`src/rtl/mem_arbiter.sv`:
```
// mem_arbiter: round-robin arbiter that shares one memory port between two
// masters, aborting accesses the memory never acknowledges after TIMEOUT cycles.
module mem_arbiter #(
    parameter int TIMEOUT = 15
) (
    input  logic        clk,
    input  logic        rst,
    input  logic        m0_req,
    input  logic        m0_we,
    input  logic [31:0] m0_addr,
    input  logic [31:0] m0_wdata,
    output logic        m0_gnt,
    output logic [31:0] m0_rdata,
    output logic        m0_done,
    output logic        m0_err,
    input  logic        m1_req,
    input  logic        m1_we,
    input  logic [31:0] m1_addr,
    input  logic [31:0] m1_wdata,
    output logic        m1_gnt,
    output logic [31:0] m1_rdata,
    output logic        m1_done,
    output logic        m1_err,
    output logic        mem_read,
    output logic        mem_write,
    output logic [31:0] mem_addr,
    output logic [31:0] mem_wdata,
    input  logic [31:0] mem_rdata,
    input  logic        mem_ready
);
    typedef enum logic [1:0] {IDLE, ACCESS, DONE} state_t;

    localparam logic [7:0] CNT_LAST = 8'(TIMEOUT - 1);

    state_t      state_q, state_d;
    logic        last_q, last_d;
    logic        win_q, win_d;
    logic        we_q, we_d;
    logic        err_q, err_d;
    logic [7:0]  cnt_q, cnt_d;
    logic [31:0] addr_q, addr_d;
    logic [31:0] wdata_q, wdata_d;
    logic [31:0] rdata0_q, rdata0_d;
    logic [31:0] rdata1_q, rdata1_d;
    logic        pick;

    always_comb begin
        state_d  = state_q;
        last_d   = last_q;
        win_d    = win_q;
        we_d     = we_q;
        err_d    = err_q;
        cnt_d    = cnt_q;
        addr_d   = addr_q;
        wdata_d  = wdata_q;
        rdata0_d = rdata0_q;
        rdata1_d = rdata1_q;
        pick     = 1'b0;
        unique case (state_q)
            IDLE: begin
                if (m0_req || m1_req) begin
                    // Under contention the master that did not win last time goes.
                    pick    = (m0_req && m1_req) ? ~last_q : m1_req;
                    win_d   = pick;
                    last_d  = pick;
                    we_d    = pick ? m1_we : m0_we;
                    addr_d  = pick ? m1_addr : m0_addr;
                    wdata_d = pick ? m1_wdata : m0_wdata;
                    cnt_d   = 8'd0;
                    state_d = ACCESS;
                end
            end
            ACCESS: begin
                cnt_d = cnt_q + 8'd1;
                if (mem_ready) begin
                    if (!we_q && !win_q) rdata0_d = mem_rdata;
                    if (!we_q && win_q) rdata1_d = mem_rdata;
                    err_d   = 1'b0;
                    state_d = DONE;
                end else if (cnt_q == CNT_LAST) begin
                    err_d   = 1'b1;
                    state_d = DONE;
                end
            end
            DONE: begin
                state_d = IDLE;
            end
            default: begin
                state_d = IDLE;
            end
        endcase
    end

    always_ff @(posedge clk or negedge rst) begin
        if (!rst) begin
            state_q  <= IDLE;
            last_q   <= 1'b1;
            win_q    <= 1'b0;
            we_q     <= 1'b0;
            err_q    <= 1'b0;
            cnt_q    <= 8'd0;
            addr_q   <= 32'd0;
            wdata_q  <= 32'd0;
            rdata0_q <= 32'd0;
            rdata1_q <= 32'd0;
        end else begin
            state_q  <= state_d;
            last_q   <= last_d;
            win_q    <= win_d;
            we_q     <= we_d;
            err_q    <= err_d;
            cnt_q    <= cnt_d;
            addr_q   <= addr_d;
            wdata_q  <= wdata_d;
            rdata0_q <= rdata0_d;
            rdata1_q <= rdata1_d;
        end
    end

    assign m0_gnt    = (state_q != IDLE) && !win_q;
    assign m1_gnt    = (state_q != IDLE) && win_q;
    assign m0_done   = (state_q == DONE) && !win_q;
    assign m1_done   = (state_q == DONE) && win_q;
    assign m0_err    = m0_done && err_q;
    assign m1_err    = m1_done && err_q;
    assign mem_read  = (state_q == ACCESS) && !we_q;
    assign mem_write = (state_q == ACCESS) && we_q;
    assign mem_addr  = addr_q;
    assign mem_wdata = wdata_q;
    assign m0_rdata  = rdata0_q;
    assign m1_rdata  = rdata1_q;

endmodule

```
`config.mk`:
```
export PLATFORM = ihp-sg13g2
export DESIGN_NAME = mem_arbiter
export DESIGN_NICKNAME = d
export VERILOG_FILES = /design/src/rtl/mem_arbiter.sv
export SDC_FILE = /design/constraint.sdc
export NUM_CORES = 1
export LEC_CHECK = 0
export ABC_AREA = 1
export BUFFER_PORTS_ARGS = -buffer_cell sg13g2_buf_4
export CAP_MARGIN = 15
export CORE_ASPECT_RATIO = 1.75
export CORE_MARGIN = 24
export CORE_UTILIZATION = 41
export DETAILED_ROUTE_END_ITERATION = 10
export GPL_TIMING_DRIVEN = 0
export HOLD_SLACK_MARGIN = 0.02
export PLACE_DENSITY_LB_ADDON = 0.15
export SLEW_MARGIN = 40
export SYNTH_ARGS = -nofsm -noshare
export SYNTH_HDL_FRONTEND = slang
export SYNTH_SLANG_ARGS = --single-unit
```
`constraint.sdc`:
```
create_clock -name clk -period 0.95 [get_ports clk]
set_input_delay 0.095 -clock clk [delete_from_list [all_inputs] [get_ports clk]]
set_output_delay 0.095 -clock clk [all_outputs]
set_load 0.1 [all_outputs]
```
==> results.py, run 1 <==
metrics = {
    "run_status": {
        "status": "complete, but fails checks",
        "violations": "max-fanout violations, negative setup slack",
    },
    "synth": {
        "synth_cell_types": 19,
        "synth.net_count": 865,
        "synthCells": 698,
        "avgSynthCellArea_um2": 16.86,
        "ys_ff_latch": 142,
        "synth_area_um2": 11770,
        "yosysWarningCount": 1,
        "ys_seq_area_share_pct": 59.12,
    },
    "place": {
        "port_buffers": 302,
        "gp_congestion": 0.5996,
        "pre_cts_ws_ns": -0.8148,
        "dp_hpwl_um": 30670,
        "placed_area_um2": 17030,
    },
    "worst_setup_path": {
        "cp.arrival_ns": 1.62,
        "worstSetupStartpointType": "flop",
        "required_ns": 1.16,
        "critPathKind": "reg -> reg",
        "ff2ff_setup_slack_ns": -0.46,
        "worstPathMaxFanout": 5,
        "end_kind": "flop",
    },
    "floorplan": {
        "core.rowCount": 58,
        "tapCellCount": 0,
        "core_area_um2": 27990,
        "start_util_pct": 42.03,
        "ioPinCount": 303,
        "die-width_um": 176.1,
        "dieArea_um2": 47910,
        "die_y_um": 272.1,
    },
    "route": {
        "dr_total_vias": 8975,
        "route.antenna.remaining_nets": 0,
        "wl_um": 58200,
        "top_layer": "Metal5",
        "drc": 0,
        "vias_per_cell": 6.556,
        "metal2_length_um": 29620,
        "wl_metal4_um": 6355,
        "drt-initial-drc-count": 948,
        "wl_per_cell_um": 42.51,
        "wl_metal3_um": 22200,
        "drtPass1Iterations": 5,
    },
    "global_route": {
        "grt_usage_pct": 14.43,
        "grt_start_max_net_pins": 17,
        "grt_pass1_wl_um": 73850,
        "antenna_found_initial": 0,
        "overflow": 0,
        "first_global_vias": 8502,
    },
    "sta": {
        "maxSlewHeadroom_pct": 87.01,
        "finalSetupViolCount": 153,
        "slew_violations": 0,
        "rsz0062_at_grt": "yes",
        "fin_tns_setup_ns": -50.41,
        "tightest_slew_ns": 0.3258,
        "setup_slack_ns": -0.4585,
        "finalCritPeriodShare_pct": 148.3,
        "drv_fanout": 1,
        "fmaxAchievable_mhz": 710.0,
        "hold_viol": 0,
        "skew_ns": 0.007842,
        "finalCriticalPeriod_ns": 1.409,
    },
    "power": {
        "p_total_mw": 42.44,
        "netSwitchingFraction_pct": 41.91,
        "p_int_mw": 24.65,
        "switchingPower_mw": 17.79,
        "powerDensity_nw_per_um2": 1701,
        "pwr-share-seq_pct": 31.3,
        "ir_worst_vdd_v": 0.03123,
        "clkPwrFrac_pct": 17.8,
        "pwr-share-comb_pct": 50.9,
        "leakagePower_nw": 581.6,
    },
    "cts": {
        "numCtsBuffers": 49,
        "clkLatencyLatePin_ns": 0.37,
        "clk_pin_slew_ns": 0.03,
        "clock_path_buffers": 3,
        "cts-root-buf": "buf_8",
        "cts.htree.levels": 5,
        "cts_tree": "built",
        "cts.sink_count": 142,
    },
    "layout": {
        "stdcell_area_um2": 24950,
        "final_common_cell": "buf_4",
        "antenna_cells": 0,
        "layout_common_cells": "300 x buf_4, 203 x nand3_1, 163 x dlygate4sd3_1",
        "drive_gt1_share_pct": 42.88,
        "area_growth_pct": 112.1,
        "fin_nets": 1524,
        "fin_util_pct": 89.14,
    },
    "run": {
        "cap_violations": 0,
    },
    "worst_hold_path": {
        "min_path_type": "in -> reg",
    },
}
-- routing by layer --
layer / vias up / track usage (%)
Metal5: - / 0
Metal4: 4 / 2.105
Metal3: 656 / 19.78
Metal2: 4515 / 38.24
Metal1: 3800 / -
-- Yosys cell counts --
library cell	number	area (µm²)
nand2_1	148	1074
nand4_1	1	10.89
inv_4	3	32.66
buf_8	14	330.2
buf_4	8	116.1
inv_1	51	277.6
nor2_1	8	58.06
a21oi_1	6	54.43
dfrbpq_1	142	6956
nor3_1	2	18.14
nand3_1	203	1842
a22oi_1	1	10.85
nand2b_1	1	9.072
nor2_2	3	32.66
and2_1	2	18.14
buf_2	15	136.1
nor2b_1	4	36.29
buf_1	15	108.9
o21ai_1	71	644.1
-- timing repair --
item | CTS | global route
pin swaps | 36 | 52
hold buffers | 163 | 0
endpoints found under the hold margin | 132 | 0
endpoints found under the setup margin | 142 | 158
gates cloned | 0 | 0
setup buffers | 54 | 35
resized for setup | 252 | 104
-- worst max-delay path, stage by stage (launching register included) --
cell      delay [ns]
dfrbpq_1        0.18
buf_8           0.08
nor2_2          0.07
buf_8           0.09
buf_8           0.06
nor2b_2         0.12
buf_8           0.11
inv_8           0.04
buf_16          0.07
buf_16          0.08
buf_16          0.08
buf_16          0.07
nand2_2         0.03
nand3_1         0.16
-- final timing paths --
path,cells past startpoint,endpoint,startpoint
max,13,mem_addr[25]$_DFFE_PN0P_,state_q[0]$_DFFE_PN0P_
min,6,mem_wdata[25]$_DFFE_PN0P_,m1_req
max reg2reg,13,mem_addr[25]$_DFFE_PN0P_,state_q[0]$_DFFE_PN0P_
min reg2reg,2,m1_rdata[23]$_DFFE_PN0P_,m1_rdata[23]$_DFFE_PN0P_
max in group asynchronous,5,mem_addr[22]$_DFFE_PN0P_,rst
min in group asynchronous,3,state_q[0]$_DFFE_PN0P_,rst
-- power groups by stage --
stage / registers [mW] / clock network, mW / logic, mW
global placement: 12.8 / 0 / 16.3
global route: 13.4 / 7.82 / 22.2
floorplan: 21.1 / 0 / 3.21
detailed placement: 12.9 / 0 / 16.7
finish: 13.3 / 7.55 / 21.6
CTS: 12.9 / 7.30 / 19.8
-- sequential cells by signal, summed over array words and instances (netlist names) --
register	flops
mem_wdata	32
m0_rdata	32
cnt_q	8
mem_addr	32
state_q	2
win_q	1
err_q	1
we_q	1
last_q	1
m1_rdata	32
-- area by class of cell --
| type | instances | area, µm² |
|---|---|---|
| Multi-Input combinational cell | 450 | 4142 |
| Fill cell | 671 | 3041 |
| Inverter | 54 | 321.1 |
| Buffer | 46 | 1245 |
| Clock buffer | 49 | 1504 |
| Clock inverter | 14 | 76.20 |
| Sequential cell | 142 | 6958 |
| Timing Repair Buffer | 614 | 10710 |
-- logic make-up (layout without fill, tap and decap cells) --
logic type,Yosys count,count (layout),share of synthesized area [%]
simple gates,372,372,26.34
flops,142,142,59.12
compound gates,78,78,6.029
buf+inv,106,777,8.512
-- metrics by stage --
stage,hold slack (ns),instances
global placement,0.2794,1000
CTS,0.1214,1347
detailed placement,0.2828,1075
global route,0.1558,1369
floorplan,0.1920,698
finish,0.1657,1369
(Power assumes the default switching activity.)
==> run 2: changes to the inputs <==
- BUFFER_PORTS_ARGS: -buffer_cell sg13g2_buf_4 -> default
- CAP_MARGIN: 15 -> 10
- DONT_BUFFER_PORTS: default -> 1
==> results.py, run 2 (same netlist as run 1, synthesis figures left out) <==
metrics = {
    "run_status": {
        "status": "complete, but fails checks",
        "violations": "negative hold slack, max-fanout violations, negative setup slack",
    },
    "worst_setup_path": {
        "r2r_start": "state_q[0]$_DFFE_PN0P_",
        "worstSetupStartpointType": "flop",
        "crit_top_cell": "buf_16",
        "cp-endpoint": "m0_rdata[17]$_DFFE_PN0P_",
        "ff2ff_setup_slack_ns": -0.79,
        "crit_start": "state_q[0]$_DFFE_PN0P_",
        "required_ns": 1.16,
        "slowest_stage": "nor2_2",
        "r2r-end": "m0_rdata[17]$_DFFE_PN0P_",
        "end_kind": "flop",
        "reg2reg_depth": 12,
        "cp.arrival_ns": 1.95,
        "crit_path_cell_trace": "buf_8, buf_16, inv_8, nor2_2, inv_4, nor2_2, nand3_1, buf_4, buf_16, buf_16, buf_16, o21ai_1",
        "crit_path_max_incr_delay_ns": 0.39,
        "worstPathMaxFanout": 7,
        "critPathKind": "reg -> reg",
    },
    "sta": {
        "setup_slack_ns": -0.7914,
        "skew_ns": 0.007603,
        "timing.hold.ws_ns": -0.1645,
        "fin_tns_setup_ns": -80.89,
        "fmaxAchievable_mhz": 574.3,
        "tightest_slew_ns": 0.7304,
        "maxSlewHeadroom_pct": 70.87,
        "hold_viol": 142,
        "drv_fanout": 1,
        "finalSetupViolCount": 142,
        "finalCritPeriodShare_pct": 183.3,
        "rsz0062_at_grt": "yes",
        "finalCriticalPeriod_ns": 1.741,
        "slew_violations": 0,
    },
    "floorplan": {
        "dieArea_um2": 47910,
        "ioPinCount": 303,
        "core.rowCount": 58,
        "die_y_um": 272.1,
        "tapCellCount": 0,
        "die-width_um": 176.1,
        "core_area_um2": 27990,
        "start_util_pct": 42.03,
    },
    "route": {
        "drt-initial-drc-count": 431,
        "vias_per_cell": 6.575,
        "drc": 0,
        "wl_per_cell_um": 41.48,
        "route.antenna.remaining_nets": 0,
        "drtPass1Iterations": 5,
        "dr_total_vias": 6766,
        "wl_um": 42680,
    },
    "worst_hold_path": {
        "min_path_type": "in -> async",
    },
    "layout": {
        "final_common_cell": "nand3_1",
        "fillers": 1040,
        "fin_nets": 1184,
        "layout_common_cells": "203 x nand3_1, 163 x dlygate4sd3_1, 128 x dfrbpq_2",
        "drive_gt1_share_pct": 38.48,
        "antenna_cells": 0,
        "area_growth_pct": 70.33,
    },
    "cts": {
        "cts-root-buf": "buf_8",
        "cts.sink_count": 142,
        "hold_buffers": 163,
        "cts_tree": "built",
        "clk_pin_slew_ns": 0.03,
        "numCtsBuffers": 49,
        "clkLatencyLatePin_ns": 0.37,
        "cts.htree.levels": 5,
        "clock_path_buffers": 3,
    },
    "global_route": {
        "antenna_found_initial": 0,
        "overflow": 0,
        "first_global_vias": 6777,
        "grt_pass1_wl_um": 59510,
        "grt_usage_pct": 11.61,
        "grt_start_max_net_pins": 143,
    },
    "power": {
        "leakagePower_nw": 777.4,
        "powerDensity_nw_per_um2": 1888,
        "ir_worst_vdd_v": 0.02526,
    },
    "place": {
        "port_buffers": 0,
        "gp_congestion": 0.6190,
        "dp_hpwl_um": 27290,
        "pre_cts_ws_ns": -1.078,
    },
    "run": {
        "cap_violations": 0,
    },
}
run 2: cell types whose count changed in the layout (fill, tap and decap cells not counted), sizes merged:
cell / change
buf: -340
run 2: what timing repair did:
item	CTS	global route
setup buffers	51	10
gates resized for setup	375	26
pin swaps	46	31
hold endpoints to repair	250	78
setup endpoints to repair	255	157
run 2: worst min-delay path by stage:
stage               slack [ns]                   endpoint  cells after the start
detailed placement        0.22    mem_addr[7]$_DFFE_PN0P_                      2
finish                   -0.16   mem_addr[24]$_DFFE_PN0P_                      0
global route             -0.15   mem_addr[21]$_DFFE_PN0P_                      0
floorplan                 0.19       cnt_q[0]$_DFFE_PN0P_                      0
global placement          0.22  mem_wdata[26]$_DFFE_PN0P_                      2
CTS                      -0.13   mem_addr[21]$_DFFE_PN0P_                      0
run 2: critical path: cells and delay by family (launching register included):
family,cells,cell delay (ns)
compound gates,1,0.15
buf+inv,8,0.58
flops,1,0.18
simple gates,3,0.66
run 2: per-stage QoR:
step | cells | cell area, µm² | power [mW] | util, %
after floorplan | 698 | 12100 | 24.26 | -
after global placement | 698 | 12100 | 25.74 | 43.22
after detailed placement | 743 | 12430 | 26.17 | 44.39
after CTS | 1016 | 19700 | 37.08 | 70.37
after global routing | 1029 | 20040 | 38.91 | 71.60
final | 1029 | 20040 | 37.83 | 71.60
run 2: per-layer routing:
layer	global-route usage (%)	wire [µm]	up-vias
Metal1	-	-	3098
Metal2	29.61	21910	3337
Metal3	17.23	18240	331
Metal4	1.133	2526	0
Metal5	0	0	-
run 2: final cells by class:
cell class,instances,area [µm²],area share [%]
Multi-Input combinational cell,450,4160,20.76
Sequential cell,142,7189,35.87
Timing Repair Buffer,271,5449,27.19
Clock buffer,49,1504,7.505
Inverter,54,332.0,1.657
Clock inverter,14,76.20,0.3802
Buffer,49,1332,6.645
run 2: power breakdown:
part | internal (mW) | total (mW) | switching (mW)
clock | 5.03 | 7.38 | 2.34
sequential | 12.3 | 22.6 | 10.3
combinational | 4.52 | 7.88 | 3.36
==> run 3: changes to the inputs <==
- ABC_AREA: 1 -> default
==> results.py, run 3 <==
metrics = {
    "cts": {
        "clk_pin_slew_ns": 0.03,
        "numCtsBuffers": 49,
        "clkLatencyLatePin_ns": 0.37,
        "cts.sink_count": 142,
        "cts-root-buf": "buf_8",
        "cts_tree": "built",
        "clock_path_buffers": 3,
        "cts.htree.levels": 5,
    },
    "worst_setup_path": {
        "required_ns": 1.19,
        "critPathBufInv": 5,
        "slowest_stage": "nor2_2",
        "crit_path_cell_trace": "buf_2, nand2b_2, buf_1, nor2_2, nand3_1, buf_4, buf_8, buf_16, mux2_1",
        "critPathKind": "reg -> reg",
        "crit_path_max_incr_delay_ns": 0.38,
        "worstSetupStartpointType": "flop",
        "end_kind": "flop",
        "cp_top_family": "simple AND/OR/NAND/NOR gates",
        "worstPathMaxFanout": 8,
        "cp.arrival_ns": 1.80,
    },
    "synth": {
        "synth_ff_type": "dfrbpq_1",
        "synth_top_area_share_pct": 63.99,
        "ys_ff_latch": 142,
        "yosys.cell_count.top_type": "dfrbpq_1",
        "synth_area_um2": 10870,
        "synth_common_cells": "142 x dfrbpq_1, 70 x o21ai_1, 69 x inv_1",
        "synthCells": 500,
        "ys_seq_area_share_pct": 63.99,
        "synth_cell_types": 30,
        "yosysWarningCount": 1,
        "synth_top_area_cell": "dfrbpq_1",
        "avgSynthCellArea_um2": 21.75,
        "synth_area_leaders": "dfrbpq_1 64%, mux2_1 10%, a22oi_1 6.7%, o21ai_1 5.8%, inv_1 3.5%",
        "synth.net_count": 667,
    },
    "power": {
        "p_total_mw": 38.44,
        "ir_worst_vdd_v": 0.02652,
        "leakagePower_nw": 762.1,
        "powerDensity_nw_per_um2": 2135,
    },
    "global_route": {
        "grt_usage_pct": 9.679,
        "antenna_found_initial": 0,
        "first_global_vias": 5307,
        "grt_pass1_wl_um": 46550,
        "overflow": 0,
        "grt_start_max_net_pins": 143,
    },
    "run": {
        "cap_violations": 0,
    },
    "place": {
        "pre_cts_ws_ns": -0.8726,
        "dp_hpwl_um": 21560,
        "port_buffers": 0,
        "gp_congestion": 0.6050,
    },
    "route": {
        "drc": 0,
        "wl_per_cell_um": 44.77,
        "drtPass1Iterations": 4,
        "wl_um": 36670,
        "drt-initial-drc-count": 437,
        "route.antenna.remaining_nets": 0,
        "dr_total_vias": 5537,
        "vias_per_cell": 6.761,
    },
    "floorplan": {
        "core_area_um2": 26010,
        "dieArea_um2": 45080,
        "die_y_um": 263.4,
        "tapCellCount": 0,
        "start_util_pct": 41.80,
        "core.rowCount": 56,
        "ioPinCount": 303,
        "die-width_um": 171.1,
    },
    "layout": {
        "fin_util_pct": 69.21,
        "fin_nets": 974,
        "final_common_cell": "dlygate4sd3_1",
        "drive_gt1_share_pct": 27.72,
        "antenna_cells": 0,
        "area_growth_pct": 65.56,
        "layout_common_cells": "166 x dlygate4sd3_1, 86 x dfrbpq_1, 83 x inv_1",
        "fillers": 951,
    },
    "sta": {
        "timing.hold.ws_ns": -0.1390,
        "rsz0062_at_grt": "yes",
        "fmaxAchievable_mhz": 642.0,
        "finalCritPeriodShare_pct": 164.0,
        "finalSetupViolCount": 148,
        "finalCriticalPeriod_ns": 1.558,
        "skew_ns": 0.01748,
        "tightest_slew_ns": 0.6788,
        "setup_slack_ns": -0.6078,
        "maxSlewHeadroom_pct": 72.93,
        "drv_fanout": 2,
        "hold_viol": 118,
        "slew_violations": 0,
    },
    "worst_hold_path": {
        "min_path_type": "in -> async",
    },
    "run_status": {
        "status": "complete, but fails checks",
        "violations": "negative hold slack, max-fanout violations, negative setup slack",
    },
}
[run 3: cell types whose count changed after synthesis, sizes merged, moves of 3 or more]
| cell | previous run | this run |
|---|---|---|
| nand3 | 203 | 3 |
| buf | 52 | 34 |
| inv | 54 | 69 |
| nor2b | 4 | 7 |
| nand2 | 148 | 2 |
| nand2b | 1 | 4 |
| a22oi | 1 | 67 |
| mux2 | 0 | 64 |
| or3 | 0 | 3 |
[run 3: path summary, 6_finish.rpt]
check                                            start                   endpoint  slack, ns  cells after the start
max in group asynchronous                          rst  mem_wdata[22]$_DFFE_PN0P_       0.08                      1
min in group clk                             mem_ready    m1_rdata[0]$_DFFE_PN0P_       0.10                      4
worst max register to register  state_q[1]$_DFFE_PN0P_    m1_rdata[4]$_DFFE_PN0P_      -0.61                      9
worst min register to register    cnt_q[7]$_DFFE_PN0P_       cnt_q[7]$_DFFE_PN0P_       0.30                      1
worst max-delay path            state_q[1]$_DFFE_PN0P_    m1_rdata[4]$_DFFE_PN0P_      -0.61                      9
worst min-delay path                               rst   mem_wdata[5]$_DFFE_PN0P_      -0.14                      0
[run 3: area by class of cell]
type | count | area, µm² | share of cell area [%]
Clock inverter | 14 | 76.20 | 0.4233
Inverter | 69 | 375.6 | 2.086
Clock buffer | 49 | 1504 | 8.355
Sequential cell | 142 | 7058 | 39.21
Buffer | 26 | 814.7 | 4.525
Timing Repair Buffer | 264 | 5030 | 27.94
Multi-Input combinational cell | 255 | 3144 | 17.47
[run 3: layer usage]
metal	GRT usage (%)	vias to the layer above	wire, µm
Metal5	0	-	5
Metal4	0.6887	2	2381
Metal3	15.32	331	16110
Metal2	23.58	2710	18170
Metal1	-	2494	-
[run 3: cell families (layout without fill, tap and decap cells)]
| family | Yosys count | in the layout | share of synthesized area, % |
|---|---|---|---|
| AO/OA/AOI/OAI | 143 | 143 | 13.10 |
| XOR/XNOR | 2 | 2 | 0.2670 |
| buffers and inverters | 103 | 422 | 7.744 |
| flip-flops | 142 | 142 | 63.99 |
| multiplexers | 64 | 64 | 10.71 |
| AND/OR/NAND/NOR | 46 | 46 | 4.189 |
[run 3: where the power goes]
| part | switching, mW | internal [mW] |
|---|---|---|
| registers | 10.5 | 12.2 |
| clock network | 2.22 | 5.03 |
| logic | 3.22 | 5.24 |
| total | 15.9 | 22.5 |
[run 3: timing repair]
item | 4_1_cts | 5_1_grt
hold buffers | 128 | 38
cloned | 0 | 0
pin swaps | 17 | 43
gates resized for setup | 184 | 84
setup endpoints to repair | 251 | 225
endpoints found under the hold margin | 207 | 61
setup buffers | 61 | 17
[run 3: metrics by stage]
stage | cells | TNS [ns] | cell area, µm²
floorplan | 500 | -15.82 | 11070
global placement | 500 | -32.57 | 11070
detailed placement | 521 | -70.06 | 11220
CTS | 765 | -53.88 | 16570
global route | 819 | -74.02 | 18000
finish | 819 | -58.68 | 18000
